**src/rtl/disp_pkg.sv**
```systemverilog
// Shared constants and helpers for the multiplexed seven-segment display controller.
package disp_pkg;

  localparam logic [6:0] SEG_OFF = 7'h7F;

  // Active-low {g,f,e,d,c,b,a}; packed so entry n is SEG_LUT[n] (listed F down to 0).
  localparam logic [15:0][6:0] SEG_LUT = {
    7'h0E, 7'h06, 7'h21, 7'h46, 7'h03, 7'h08, 7'h10, 7'h00,
    7'h78, 7'h02, 7'h12, 7'h19, 7'h30, 7'h24, 7'h79, 7'h40
  };

  function automatic int unsigned idx_width(input int unsigned n);
    return (n <= 2) ? 1 : $clog2(n);
  endfunction

  function automatic logic [6:0] hex_to_seg(input logic [3:0] hex);
    return SEG_LUT[hex];
  endfunction

endpackage

```
**src/rtl/disp_scan_seg7_decode.sv**
```systemverilog
// Combinational hex to active-low seven-segment decoder.
module seg7_decode
  import disp_pkg::*;
(
  input  logic [3:0] hex,
  output logic [6:0] seg
);

  assign seg = hex_to_seg(hex);

endmodule

```
**src/rtl/disp_scan_ctrl.sv**
```systemverilog
// Multiplexed seven-segment scanner: prescaler, digit scan, PWM dimming, guard
// interval, leading-zero suppression and a frame-synchronous double buffer.
module disp_scan_ctrl
  import disp_pkg::*;
#(
  parameter int NUM_DIGITS = 8,
  parameter int TICK_DIV   = 100000,
  parameter int BRIGHT_W   = 3,
  parameter int GUARD      = 2
) (
  input  logic                    clk,
  input  logic                    rst,
  input  logic [4*NUM_DIGITS-1:0] digits_in,
  input  logic [NUM_DIGITS-1:0]   dp_in,
  input  logic [NUM_DIGITS-1:0]   blank_in,
  input  logic                    lz_en,
  input  logic                    load,
  input  logic [BRIGHT_W-1:0]     bright,
  output logic [NUM_DIGITS-1:0]   an,
  output logic [6:0]              seg,
  output logic                    dp,
  output logic                    frame_start,
  output logic                    load_pending
);

  localparam int CNT_W = idx_width(TICK_DIV);
  localparam int IDX_W = idx_width(NUM_DIGITS);

  logic [CNT_W-1:0]        cnt;
  logic [IDX_W-1:0]        idx;
  logic [BRIGHT_W-1:0]     pwm;
  logic [4*NUM_DIGITS-1:0] act_digits, pend_digits;
  logic [NUM_DIGITS-1:0]   act_dp, pend_dp, act_blank, pend_blank;
  logic [NUM_DIGITS-1:0]   lz_mask;
  logic                    tick, last_slot, apply;
  logic [3:0]              sel_digit;
  logic [6:0]              dec_seg;
  logic [BRIGHT_W-1:0]     pwm_mod;
  logic                    lz_supp, lit;

  assign tick      = (cnt == CNT_W'(TICK_DIV - 1));
  assign last_slot = (idx == IDX_W'(NUM_DIGITS - 1));
  // A same-cycle load is folded into the apply so fresh data lands directly in active.
  assign apply     = tick && last_slot && (load_pending || load);

  always_ff @(posedge clk or negedge rst) begin
    if (!rst) begin
      cnt <= '0;
      idx <= '0;
      pwm <= '0;
    end else begin
      cnt <= tick ? '0 : cnt + 1'b1;
      pwm <= tick ? '0 : pwm + 1'b1;
      if (tick) idx <= last_slot ? '0 : idx + 1'b1;
    end
  end

  always_ff @(posedge clk or negedge rst) begin
    if (!rst) begin
      act_digits   <= '0;
      act_dp       <= '0;
      act_blank    <= '0;
      pend_digits  <= '0;
      pend_dp      <= '0;
      pend_blank   <= '0;
      load_pending <= 1'b0;
    end else begin
      if (load) begin
        pend_digits <= digits_in;
        pend_dp     <= dp_in;
        pend_blank  <= blank_in;
      end
      if (apply) begin
        act_digits   <= load ? digits_in : pend_digits;
        act_dp       <= load ? dp_in     : pend_dp;
        act_blank    <= load ? blank_in  : pend_blank;
        load_pending <= 1'b0;
      end else if (load) begin
        load_pending <= 1'b1;
      end
    end
  end

  // lz_mask[i] is set when every active digit from the top down to i is zero.
  always_comb begin
    logic all_zero;
    all_zero = 1'b1;
    lz_mask  = '0;
    for (int i = NUM_DIGITS - 1; i >= 1; i--) begin
      all_zero   = all_zero & (act_digits[4*i +: 4] == 4'h0);
      lz_mask[i] = all_zero;
    end
  end

  assign sel_digit = act_digits[{idx, 2'b00} +: 4];
  assign pwm_mod   = pwm - BRIGHT_W'(GUARD);
  assign lz_supp   = lz_en && lz_mask[idx];
  // A zero-suppressed digit keeps its anode only to show a lit decimal point.
  assign lit       = (cnt >= CNT_W'(GUARD)) && (pwm_mod <= bright) &&
                     !act_blank[idx] && !(lz_supp && !act_dp[idx]);

  seg7_decode u_dec (
    .hex (sel_digit),
    .seg (dec_seg)
  );

  always_ff @(posedge clk or negedge rst) begin
    if (!rst) begin
      an          <= '1;
      seg         <= SEG_OFF;
      dp          <= 1'b1;
      frame_start <= 1'b0;
    end else begin
      an          <= lit ? ~(NUM_DIGITS'(1) << idx) : '1;
      seg         <= (lit && !lz_supp) ? dec_seg : SEG_OFF;
      dp          <= lit ? ~act_dp[idx] : 1'b1;
      frame_start <= tick && last_slot;
    end
  end

endmodule

```
**config.mk**
```make
export PLATFORM = asap7
export DESIGN_NAME = disp_scan_ctrl
export DESIGN_NICKNAME = d
export VERILOG_FILES = /design/src/rtl/disp_pkg.sv /design/src/rtl/disp_scan_seg7_decode.sv /design/src/rtl/disp_scan_ctrl.sv
export SDC_FILE = /design/constraint.sdc
export NUM_CORES = 1
export LEC_CHECK = 0
export BUFFER_PORTS_ARGS = -buffer_cell BUFx2_ASAP7_75t_R
export CAP_MARGIN = 25
export CORE_MARGIN = 1
export CORE_UTILIZATION = 30
export CORNER = WC
export DETAILED_ROUTE_END_ITERATION = 8
export GPL_ROUTABILITY_DRIVEN = 0
export PLACE_DENSITY = 0.53
export SYNTH_ARGS = -nofsm -noshare
export SYNTH_HDL_FRONTEND = slang
export SYNTH_SLANG_ARGS = --single-unit
```
**constraint.sdc**
```tcl
# times in ps, capacitances in fF
create_clock -name clk -period 590 [get_ports clk]
set_input_delay 59 -clock clk [delete_from_list [all_inputs] [get_ports clk]]
set_output_delay 59 -clock clk [all_outputs]
set_load 2 [all_outputs]
```
==> flow_summary.yaml, run 1 <==
power_and_ir_drop:
  p_leak_nw: 1230
  power_density_nw_per_um2: 3800
  finalPower_w: 0.000467
  peakVddDrop_uv: 1280
routing:
  route.detailed.drc: 0
  vias: 6355
  routedWlPerCell_microns: 1.71
  first_pass_iters: 3
  drtIter0Drc: 111
  vias_per_cell: 5.96
  wl_mm: 1.83
  antenna_left: 0
timing:
  fin_ws_ps: 28.1
  relSlewSlack: 0.298
  worstMarginPinSlew_ps: 225
  hold_violations: 0
  finalCriticalPeriod_ps: 562
  tns_ps: 0
  clock.fmax_ghz: 1.78
  fin_crit_sh: 0.952
  finalSetupViolations: 0
  rsz0062_at_grt: "false"
  slew_violations: 0
  worst_clock_skew_ps: 9.13
critical_path:
  startpoint: "cnt[4]"
  cp.arrival_ps: 654
  cp.required_ps: 682
  reg2reg_from: "cnt[4]"
  critPathMaxFanout: 4
  path_class: "reg2reg"
  end_kind: "flop"
  startpoint_type: "flop"
finish:
  fin_area_sq_um: 123
  stdcell_count: 1066
  layout-drive-gt1-share: 0.437
  final_cell_mix: "196 x BUFx2, 137 x DFFASRHQNx1, 137 x TIEHIx1, 115 x NAND2x1, 103 x OA21x2"
  nFillCells: 1598
  multi_input_area_sq_um: 38.4
  area_growth_pct: 29.7
  nNetsFinal: 978
  regArea_sq_um: 51.9
  final_common_cell: "BUFx2"
  antennaDiodeCount: 0
die:
  design.portCount: 73
  die_y_microns: 19.8
  initial_core_util: 0.304
  fp.dieW_microns: 19.8
  die_area_sq_um: 390
  rows: 65
  core_region_area_sq_um: 311
clock_network:
  cts_setup_buffers: 0
  cts_tree: "built"
  root_buffer: "BUFx4"
  cts.clk_slew.worst_paths_ps: 24
  hold_buffers: 102
  cts_num_sinks: 137
  cts_buffer_depth: 2
  clk_latency_ps: 126
  h-tree-depth: 4
  cts_made_buffers: 17
logic_synthesis:
  synth_ff_type: "DFFASRHQNx1"
  ys_warn_count: 1
  synth_area_leader_cell: "DFFASRHQNx1"
  ys_types: 32
  yosys-top-cells-area: "DFFASRHQNx1 55%, OA21x2 11%, NAND2x1 11%"
  synth_cells: 597
  syn_area_sq_um: 94.6
  seq_area_frac_synth: 0.549
  synth_seq_cells: 137
  async_flop_share: 1.00
  synth.avg_cell_area_sq_um: 0.159
  synth_top_cell_area_share: 0.549
grt:
  grt_max_degree: 67
  grt_remaining_overflow: 0
  grt_first_pass_wirelength_mm: 3.01
  grt_usage: 0.0600
  grt_pass1_vias: 6107
outcome:
  outcome: "finished clean"
placed_design:
  placed_cell_area_sq_um: 110
  numPortBuffers: 72
  dp.cells: 932
  dp_hpwl_mm: 1.30
  dp_slack_ps: 32.5
worst_hold_path:
  hp-class: "in2async"
flow_run:
  maxCapViolCount: 0
==> power breakdown <==
part | leakage, nW | switching (W) | internal, W | total, W
Combinational | 763 | 0.0000271 | 0.0000295 | 0.0000573
Sequential | 362 | 0.00000687 | 0.000187 | 0.000194
Clock | 103 | 0.0000921 | 0.000123 | 0.000215
Total | 1230 | 0.000126 | 0.000340 | 0.000467
==> routing by layer <==
layer / up-vias / GRT usage / routed length (microns)
M4: 46 / 0.0202 / 108
M6: 0 / 0 / 0
M2: 3587 / 0.151 / 822
M3: 205 / 0.110 / 848
M1: 2517 / - / -
M5: 0 / 0.0149 / 48
M7: - / 0 / 0
==> worst paths after layout <==
path,to,slack (ps),depth (start not counted)
max,cnt[16],28,7
min,seg[4],7,4
max reg2reg,cnt[16],28,7
min reg2reg,pend_digits[0],95,2
max in group asynchronous,act_blank[1],442,5
min in group clk,pend_digits[5],21,4
==> kinds of logic after synthesis <==
family,synth area share
flip-flops,0.549
other,0.000462
buffers and inverters,0.0454
AO/OA/AOI/OAI,0.179
adder cells (fa/ha/maj),0.00139
XOR/XNOR,0.0239
AND/OR/NAND/NOR,0.202
==> critical path, stage by stage, from the launching register on <==
cell and delay [ps]:
DFFASRHQNx1 104, OR5x2 96, OR5x2 78, OR5x2 100, OR3x1 59, OR2x2 43, XOR2x1 20, AND2x4 32
==> cell usage after synthesis, types with 2 or more instances <==
library cell	instances
AND4x1	9
INVx1	40
OR5x2	3
AO211x2	2
NOR2x1	9
AND2x2	22
AO21x1	17
OA211x2	14
OR5x1	2
OAI21x1	12
AOI21x1	3
BUFx2	35
AND5x1	3
DFFASRHQNx1	137
AND3x1	12
XOR2x2	10
OA21x2	103
OR4x1	8
OR2x2	8
XNOR2x2	3
AO221x1	3
OR3x1	18
NAND2x1	115
==> per-stage QoR <==
stage               hold slack (ps)  utilization
finish                         6.59        0.395
global route                   1.17        0.395
CTS                            5.96        0.395
detailed placement             93.7        0.354
global placement               92.8        0.354
floorplan                      16.2            -
==> state kept, by name, indices dropped and copies added (netlist names) <==
signal and flops:
dp 1, act_digits 32, pend_blank 8, pend_dp 8
load_pending 1, cnt 17, pwm 3, act_blank 8
an 8, act_dp 8, pend_digits 32, frame_start 1
seg 7, idx 3
==> final cells by class <==
class                   count  area share
flip-flops and latches    137       0.423
well taps                 130      0.0309
tie cells                 137      0.0488
clock buffers              22      0.0342
repair buffers            206       0.128
clock inverters            10     0.00831
inverters                  40      0.0146
multi-input cells         384       0.312
Power figures use the tool's default switching activity.
==> run 2: changes to the inputs <==
Settings changed: ABC_AREA set to 1.
==> flow_summary.yaml, run 2 <==
timing:
  hold_violations: 0
  clock.fmax_ghz: 1.84
  rsz0062_at_grt: "false"
  finalSetupViolations: 0
  worstMarginPinSlew_ps: 210
  tns_ps: 0
  slew_violations: 0
  relSlewSlack: 0.344
  fin_crit_sh: 0.919
  worst_clock_skew_ps: 11.1
  finalCriticalPeriod_ps: 542
logic_synthesis:
  yosys.area_share.simple: 0.184
  syn_area_sq_um: 109
  seq_area_frac_synth: 0.477
  synthMostInstantiatedCell: "INVx1"
  synth_area_leader_cell: "DFFASRHQNx1"
  synth.avg_cell_area_sq_um: 0.143
  ys_warn_count: 1
  synth_top_cell_area_share: 0.477
  synth_seq_cells: 137
  async_flop_share: 1.00
  synth_fa_ha_area_frac: 0.00121
  synth_ff_type: "DFFASRHQNx1"
  synth-xor-area-share: 0.0177
  ys_top_cells_by_count: "140 x INVx1, 137 x DFFASRHQNx1, 124 x OAI21x1"
  synth_comb_area_leader: "compound AO/OA/AOI/OAI gates"
  synth_compound_area_frac: 0.226
  yosys-top-cells-area: "DFFASRHQNx1 48%, OAI21x1 13%, NAND2x1 9.7%"
  synth_cells: 763
  ys_types: 35
finish:
  postLayoutCoreUtil: 0.365
  area_growth_pct: 20.4
  antennaDiodeCount: 0
  final_cell_mix: "140 x INVx1, 137 x DFFASRHQNx1, 137 x TIEHIx1, 129 x BUFx2, 124 x OAI21x1"
  nFillCells: 1820
  final_common_cell: "INVx1"
  fin_area_sq_um: 131
  layout-drive-gt1-share: 0.249
  nNetsFinal: 1077
  reg_top3: "act_digits x32, pend_digits x32, cnt x17"
critical_path:
  startpoint_type: "flop"
  cp.required_ps: 680
  end_kind: "flop"
  path_class: "reg2reg"
  critPathMaxFanout: 17
  cp.arrival_ps: 632
die:
  core_region_area_sq_um: 359
  die_y_microns: 21.0
  initial_core_util: 0.303
  die_area_sq_um: 443
  design.portCount: 73
  fp.dieW_microns: 21.0
  rows: 70
power_and_ir_drop:
  p_leak_nw: 1330
  swShare: 0.296
  comb_power_share: 0.110
  power_switching_w: 0.000121
  peakVddDrop_uv: 1610
  power_density_nw_per_um2: 3120
  clkPwrFrac: 0.508
  p_seq_frac: 0.382
  p_int_w: 0.000287
routing:
  first_pass_iters: 3
  vias_per_cell: 5.99
  wl_mm: 2.06
  antenna_left: 0
  route.detailed.drc: 0
  vias: 7036
  drtIter0Drc: 130
  routedWlPerCell_microns: 1.75
grt:
  grt_usage: 0.0602
  grt_pass1_vias: 6627
  grt_first_pass_wirelength_mm: 3.38
  grt_remaining_overflow: 0
  grt_max_degree: 55
clock_network:
  cts_tree: "built"
  cts.clk_slew.worst_paths_ps: 23
  root_buffer: "BUFx4"
  cts_buffer_depth: 2
  cts_setup_buffers: 0
  cts_num_sinks: 137
  clk_latency_ps: 128
  cts_made_buffers: 17
  h-tree-depth: 4
outcome:
  outcome: "finished clean"
flow_run:
  maxCapViolCount: 0
worst_hold_path:
  hp-class: "in2reg"
placed_design:
  numPortBuffers: 72
  dp_hpwl_mm: 1.49
  placed_cell_area_sq_um: 122
-- run 2: final cells by class --
type                    count  area [sq um]  area share
well taps                 140          4.08      0.0312
multi-input cells         444          46.7       0.356
flip-flops and latches    137          51.9       0.396
clock inverters            11          1.28     0.00979
clock buffers              21          3.89      0.0297
inverters                 146          6.49      0.0495
tie cells                 137          5.99      0.0457
repair buffers            139          10.7      0.0814
-- run 2: kinds of logic (layout without fill, tap and decap cells) --
kind of cell,after synthesis,in the layout
AO/OA/AOI/OAI,217,217
XOR/XNOR,12,12
adder cells (fa/ha/maj),1,1
buffers and inverters,181,317
flip-flops,137,137
other,1,137
AND/OR/NAND/NOR,214,214
-- run 2: per-layer routing --
metal  wire length [microns]  track usage  share of wire
M5                        41       0.0139          0.020
M2                       970        0.157           0.47
M7                         0            0              0
M3                       938        0.108           0.45
M6                         0            0              0
M4                       111       0.0178          0.054
-- run 2: power groups by stage --
stage / Sequential (W) / Combinational (W) / Clock [W]
2_1_floorplan: 0.000159 / 0.0000269 / 0
3_3_place_gp: 0.000160 / 0.0000403 / 0
3_5_place_dp: 0.000160 / 0.0000404 / 0
4_1_cts: 0.000156 / 0.0000453 / 0.000212
5_1_grt: 0.000157 / 0.0000482 / 0.000219
6_report: 0.000156 / 0.0000449 / 0.000208
-- run 2: path summary, 6_finish.rpt --
path,from,endpoint,slack (ps),cells after the start
hold reg to reg,cnt[0],cnt[0],83,0
max in group asynchronous,rst,act_digits[30],406,6
min in group asynchronous,rst,cnt[16],26,5
hold / removal,load,load_pending,8,2
setup / recovery,idx[0],an[0],48,9
setup reg to reg,idx[0],an[0],48,9
-- run 2: timing repair --
action / CTS / global route
endpoints found under the hold margin: 168 / 6
hold buffers: 52 / 1
endpoints found under the setup margin: 0 / 1
-- run 2: critical path, stage by stage, from the launching register on --
cell         delay (ps)
DFFASRHQNx1         143
BUFx3                81
NAND2x2              51
AND2x2               43
OAI21x1              15
NOR2x1               19
NAND2x1              23
NAND3x2              33
OAI21x1              61
NAND2x1              34
-- run 2: per-stage QoR --
stage	worst slack, ps	hold WS, ps	std cells	power, W
final	47.6	7.62	1175	0.000409
after global routing	22.0	1.33	1175	0.000424
after CTS	19.0	2.40	1174	0.000413
after detailed placement	21.9	83.7	1090	0.000200
after global placement	32.3	82.1	1090	0.000200
after floorplan	116	16.2	899	0.000186
==> run 3: changes to the inputs <==
==> constraint.sdc (replaced) <==
# times in ps, capacitances in fF
create_clock -name clk -period 590 [get_ports clk]
set_input_delay 88.5 -clock clk [delete_from_list [all_inputs] [get_ports clk]]
set_output_delay 88.5 -clock clk [all_outputs]
set_load 2 [all_outputs]
==> flow_summary.yaml, run 3 (synthesis results as in run 2) <==
routing:
  drtIter0Drc: 148
  vias_per_cell: 6.01
  wl_m4_microns: 147
  antenna_left: 0
  routedWlPerCell_microns: 1.81
  wl_m3_microns: 918
  route.detailed.drc: 0
  wl_mm: 2.03
  wl_m2_microns: 913
  vias: 6753
  first_pass_iters: 4
critical_path:
  path_depth: 9
  startpoint_type: "flop"
  reg2reg_from: "idx[0]"
  end_kind: "flop"
  path_class: "reg2reg"
  crit_end: "an[0]"
  cp.required_ps: 678
  cp_num_buf_inv: 1
  slowest_stage: "DFFASRHQNx1"
  crit_family: "simple AND/OR/NAND/NOR gates"
  cp.arrival_ps: 630
  startpoint: "idx[0]"
  rr_worst_depth: 9
  reg2reg_setup_slack_ps: 48
  critical-path-max-stage-delay_ps: 143
  critPathMaxFanout: 17
  reg2reg_to: "an[0]"
  cp_cell_sequence: "BUFx3, NAND2x2, AND2x2, OAI21x1, NOR2x1, NAND2x1, NAND3x2, OAI21x1, NAND2x1"
die:
  fp.dieW_microns: 21.0
  die_y_microns: 21.0
  rows: 70
  design.portCount: 73
  initial_core_util: 0.303
  core_region_area_sq_um: 359
  die_area_sq_um: 443
outcome:
  outcome: "finished clean"
timing:
  fin_crit_sh: 0.918
  rsz0062_at_grt: "false"
  finalSetupViolations: 0
  slew_violations: 0
  clock.fmax_ghz: 1.85
  finalCriticalPeriod_ps: 542
  hold_violations: 0
  worst_clock_skew_ps: 8.63
  worstMarginPinSlew_ps: 206
  relSlewSlack: 0.355
  whs_ps: 13.8
  tns_ps: 0
clock_network:
  cts_made_buffers: 17
  cts.clk_slew.worst_paths_ps: 24
  clk_latency_ps: 126
  root_buffer: "BUFx4"
  cts_tree: "built"
  h-tree-depth: 4
  cts_num_sinks: 137
  cts_buffer_depth: 2
finish:
  nFillCells: 1783
  layout-drive-gt1-share: 0.210
  postLayoutCoreUtil: 0.355
  final_cell_mix: "140 x INVx1, 137 x DFFASRHQNx1, 137 x TIEHIx1, 124 x OAI21x1, 121 x NAND2x1"
  final_common_cell: "INVx1"
  reg_top3: "act_digits x32, pend_digits x32, cnt x17"
  area_growth_pct: 17.1
  antennaDiodeCount: 0
  stdcell_count: 1123
  nNetsFinal: 1025
power_and_ir_drop:
  comb_power_share: 0.099
  p_leak_nw: 1280
  p_int_w: 0.000284
  swShare: 0.294
  power_density_nw_per_um2: 3170
  clkPwrFrac: 0.514
  peakVddDrop_uv: 1480
  p_seq_frac: 0.387
  power_switching_w: 0.000119
placed_design:
  dp.cells: 1090
  dp_hpwl_mm: 1.49
  numPortBuffers: 72
grt:
  grt_max_degree: 71
  grt_usage: 0.0593
  grt_first_pass_wirelength_mm: 3.29
  grt_pass1_vias: 6290
  grt_remaining_overflow: 0
worst_hold_path:
  hp-class: "in2async"
flow_run:
  maxCapViolCount: 0
run 3: final cells by class:
class | count | area (sq um) | share of cell area
Tap cell | 140 | 4.08 | 0.0320
Timing Repair Buffer | 87 | 6.79 | 0.0533
Clock buffer | 21 | 3.92 | 0.0308
Multi-Input combinational cell | 444 | 46.7 | 0.367
Sequential cell | 137 | 51.9 | 0.408
Clock inverter | 11 | 1.47 | 0.0116
Tie cell | 137 | 5.99 | 0.0470
Inverter | 146 | 6.49 | 0.0509
run 3: stage by stage:
stage / power, W / setup WS [ps] / area [sq um]
after floorplan: 0.000186 / 116 / 115
after global placement: 0.000200 / 32.3 / 122
after detailed placement: 0.000200 / 25.1 / 122
after CTS: 0.000409 / 21.2 / 127
after global routing: 0.000420 / 18.3 / 127
final: 0.000404 / 48.1 / 127
run 3: worst min path at each step:
stage / startpoint / endpoint / slack [ps] / cells after the start
CTS: digits_in[15] / pend_digits[15] / 10 / 4
global placement: cnt[0] / cnt[0] / 83 / 0
detailed placement: cnt[0] / cnt[0] / 83 / 0
finish: rst / pend_digits[16] / 14 / 2
global route: digits_in[23] / pend_digits[23] / 5 / 4
floorplan: rst / an[0] / 46 / 0
run 3: per-layer routing:
metal  track usage  up-vias
M1               -     2653
M2           0.150     3816
M3           0.104      236
M4          0.0225       46
M5          0.0162        2
M6               0        0
M7               0        -
run 3: timing repair:
item / CTS / global route
hold buffers: 1 / 0
setup buffers: 0 / 0
resized for setup: 0 / 1
endpoints found under the hold margin: 52 / 0
setup endpoints to repair: 0 / 3
run 3: power by group through the flow:
stage / Combinational, W / Clock [W] / Sequential (W)
floorplan: 0.0000269 / 0 / 0.000159
global placement: 0.0000403 / 0 / 0.000160
global route: 0.0000433 / 0.000220 / 0.000157
detailed placement: 0.0000404 / 0 / 0.000160
CTS: 0.0000406 / 0.000212 / 0.000156
finish: 0.0000402 / 0.000208 / 0.000156
run 3: worst register-to-register path, stage delays in order, from the launching register on:
cell	delay, ps
DFFASRHQNx1	143
BUFx3	84
NAND2x2	51
AND2x2	42
OAI21x1	15
NOR2x1	19
NAND2x1	23
NAND3x2	33
OAI21x1	61
NAND2x1	32
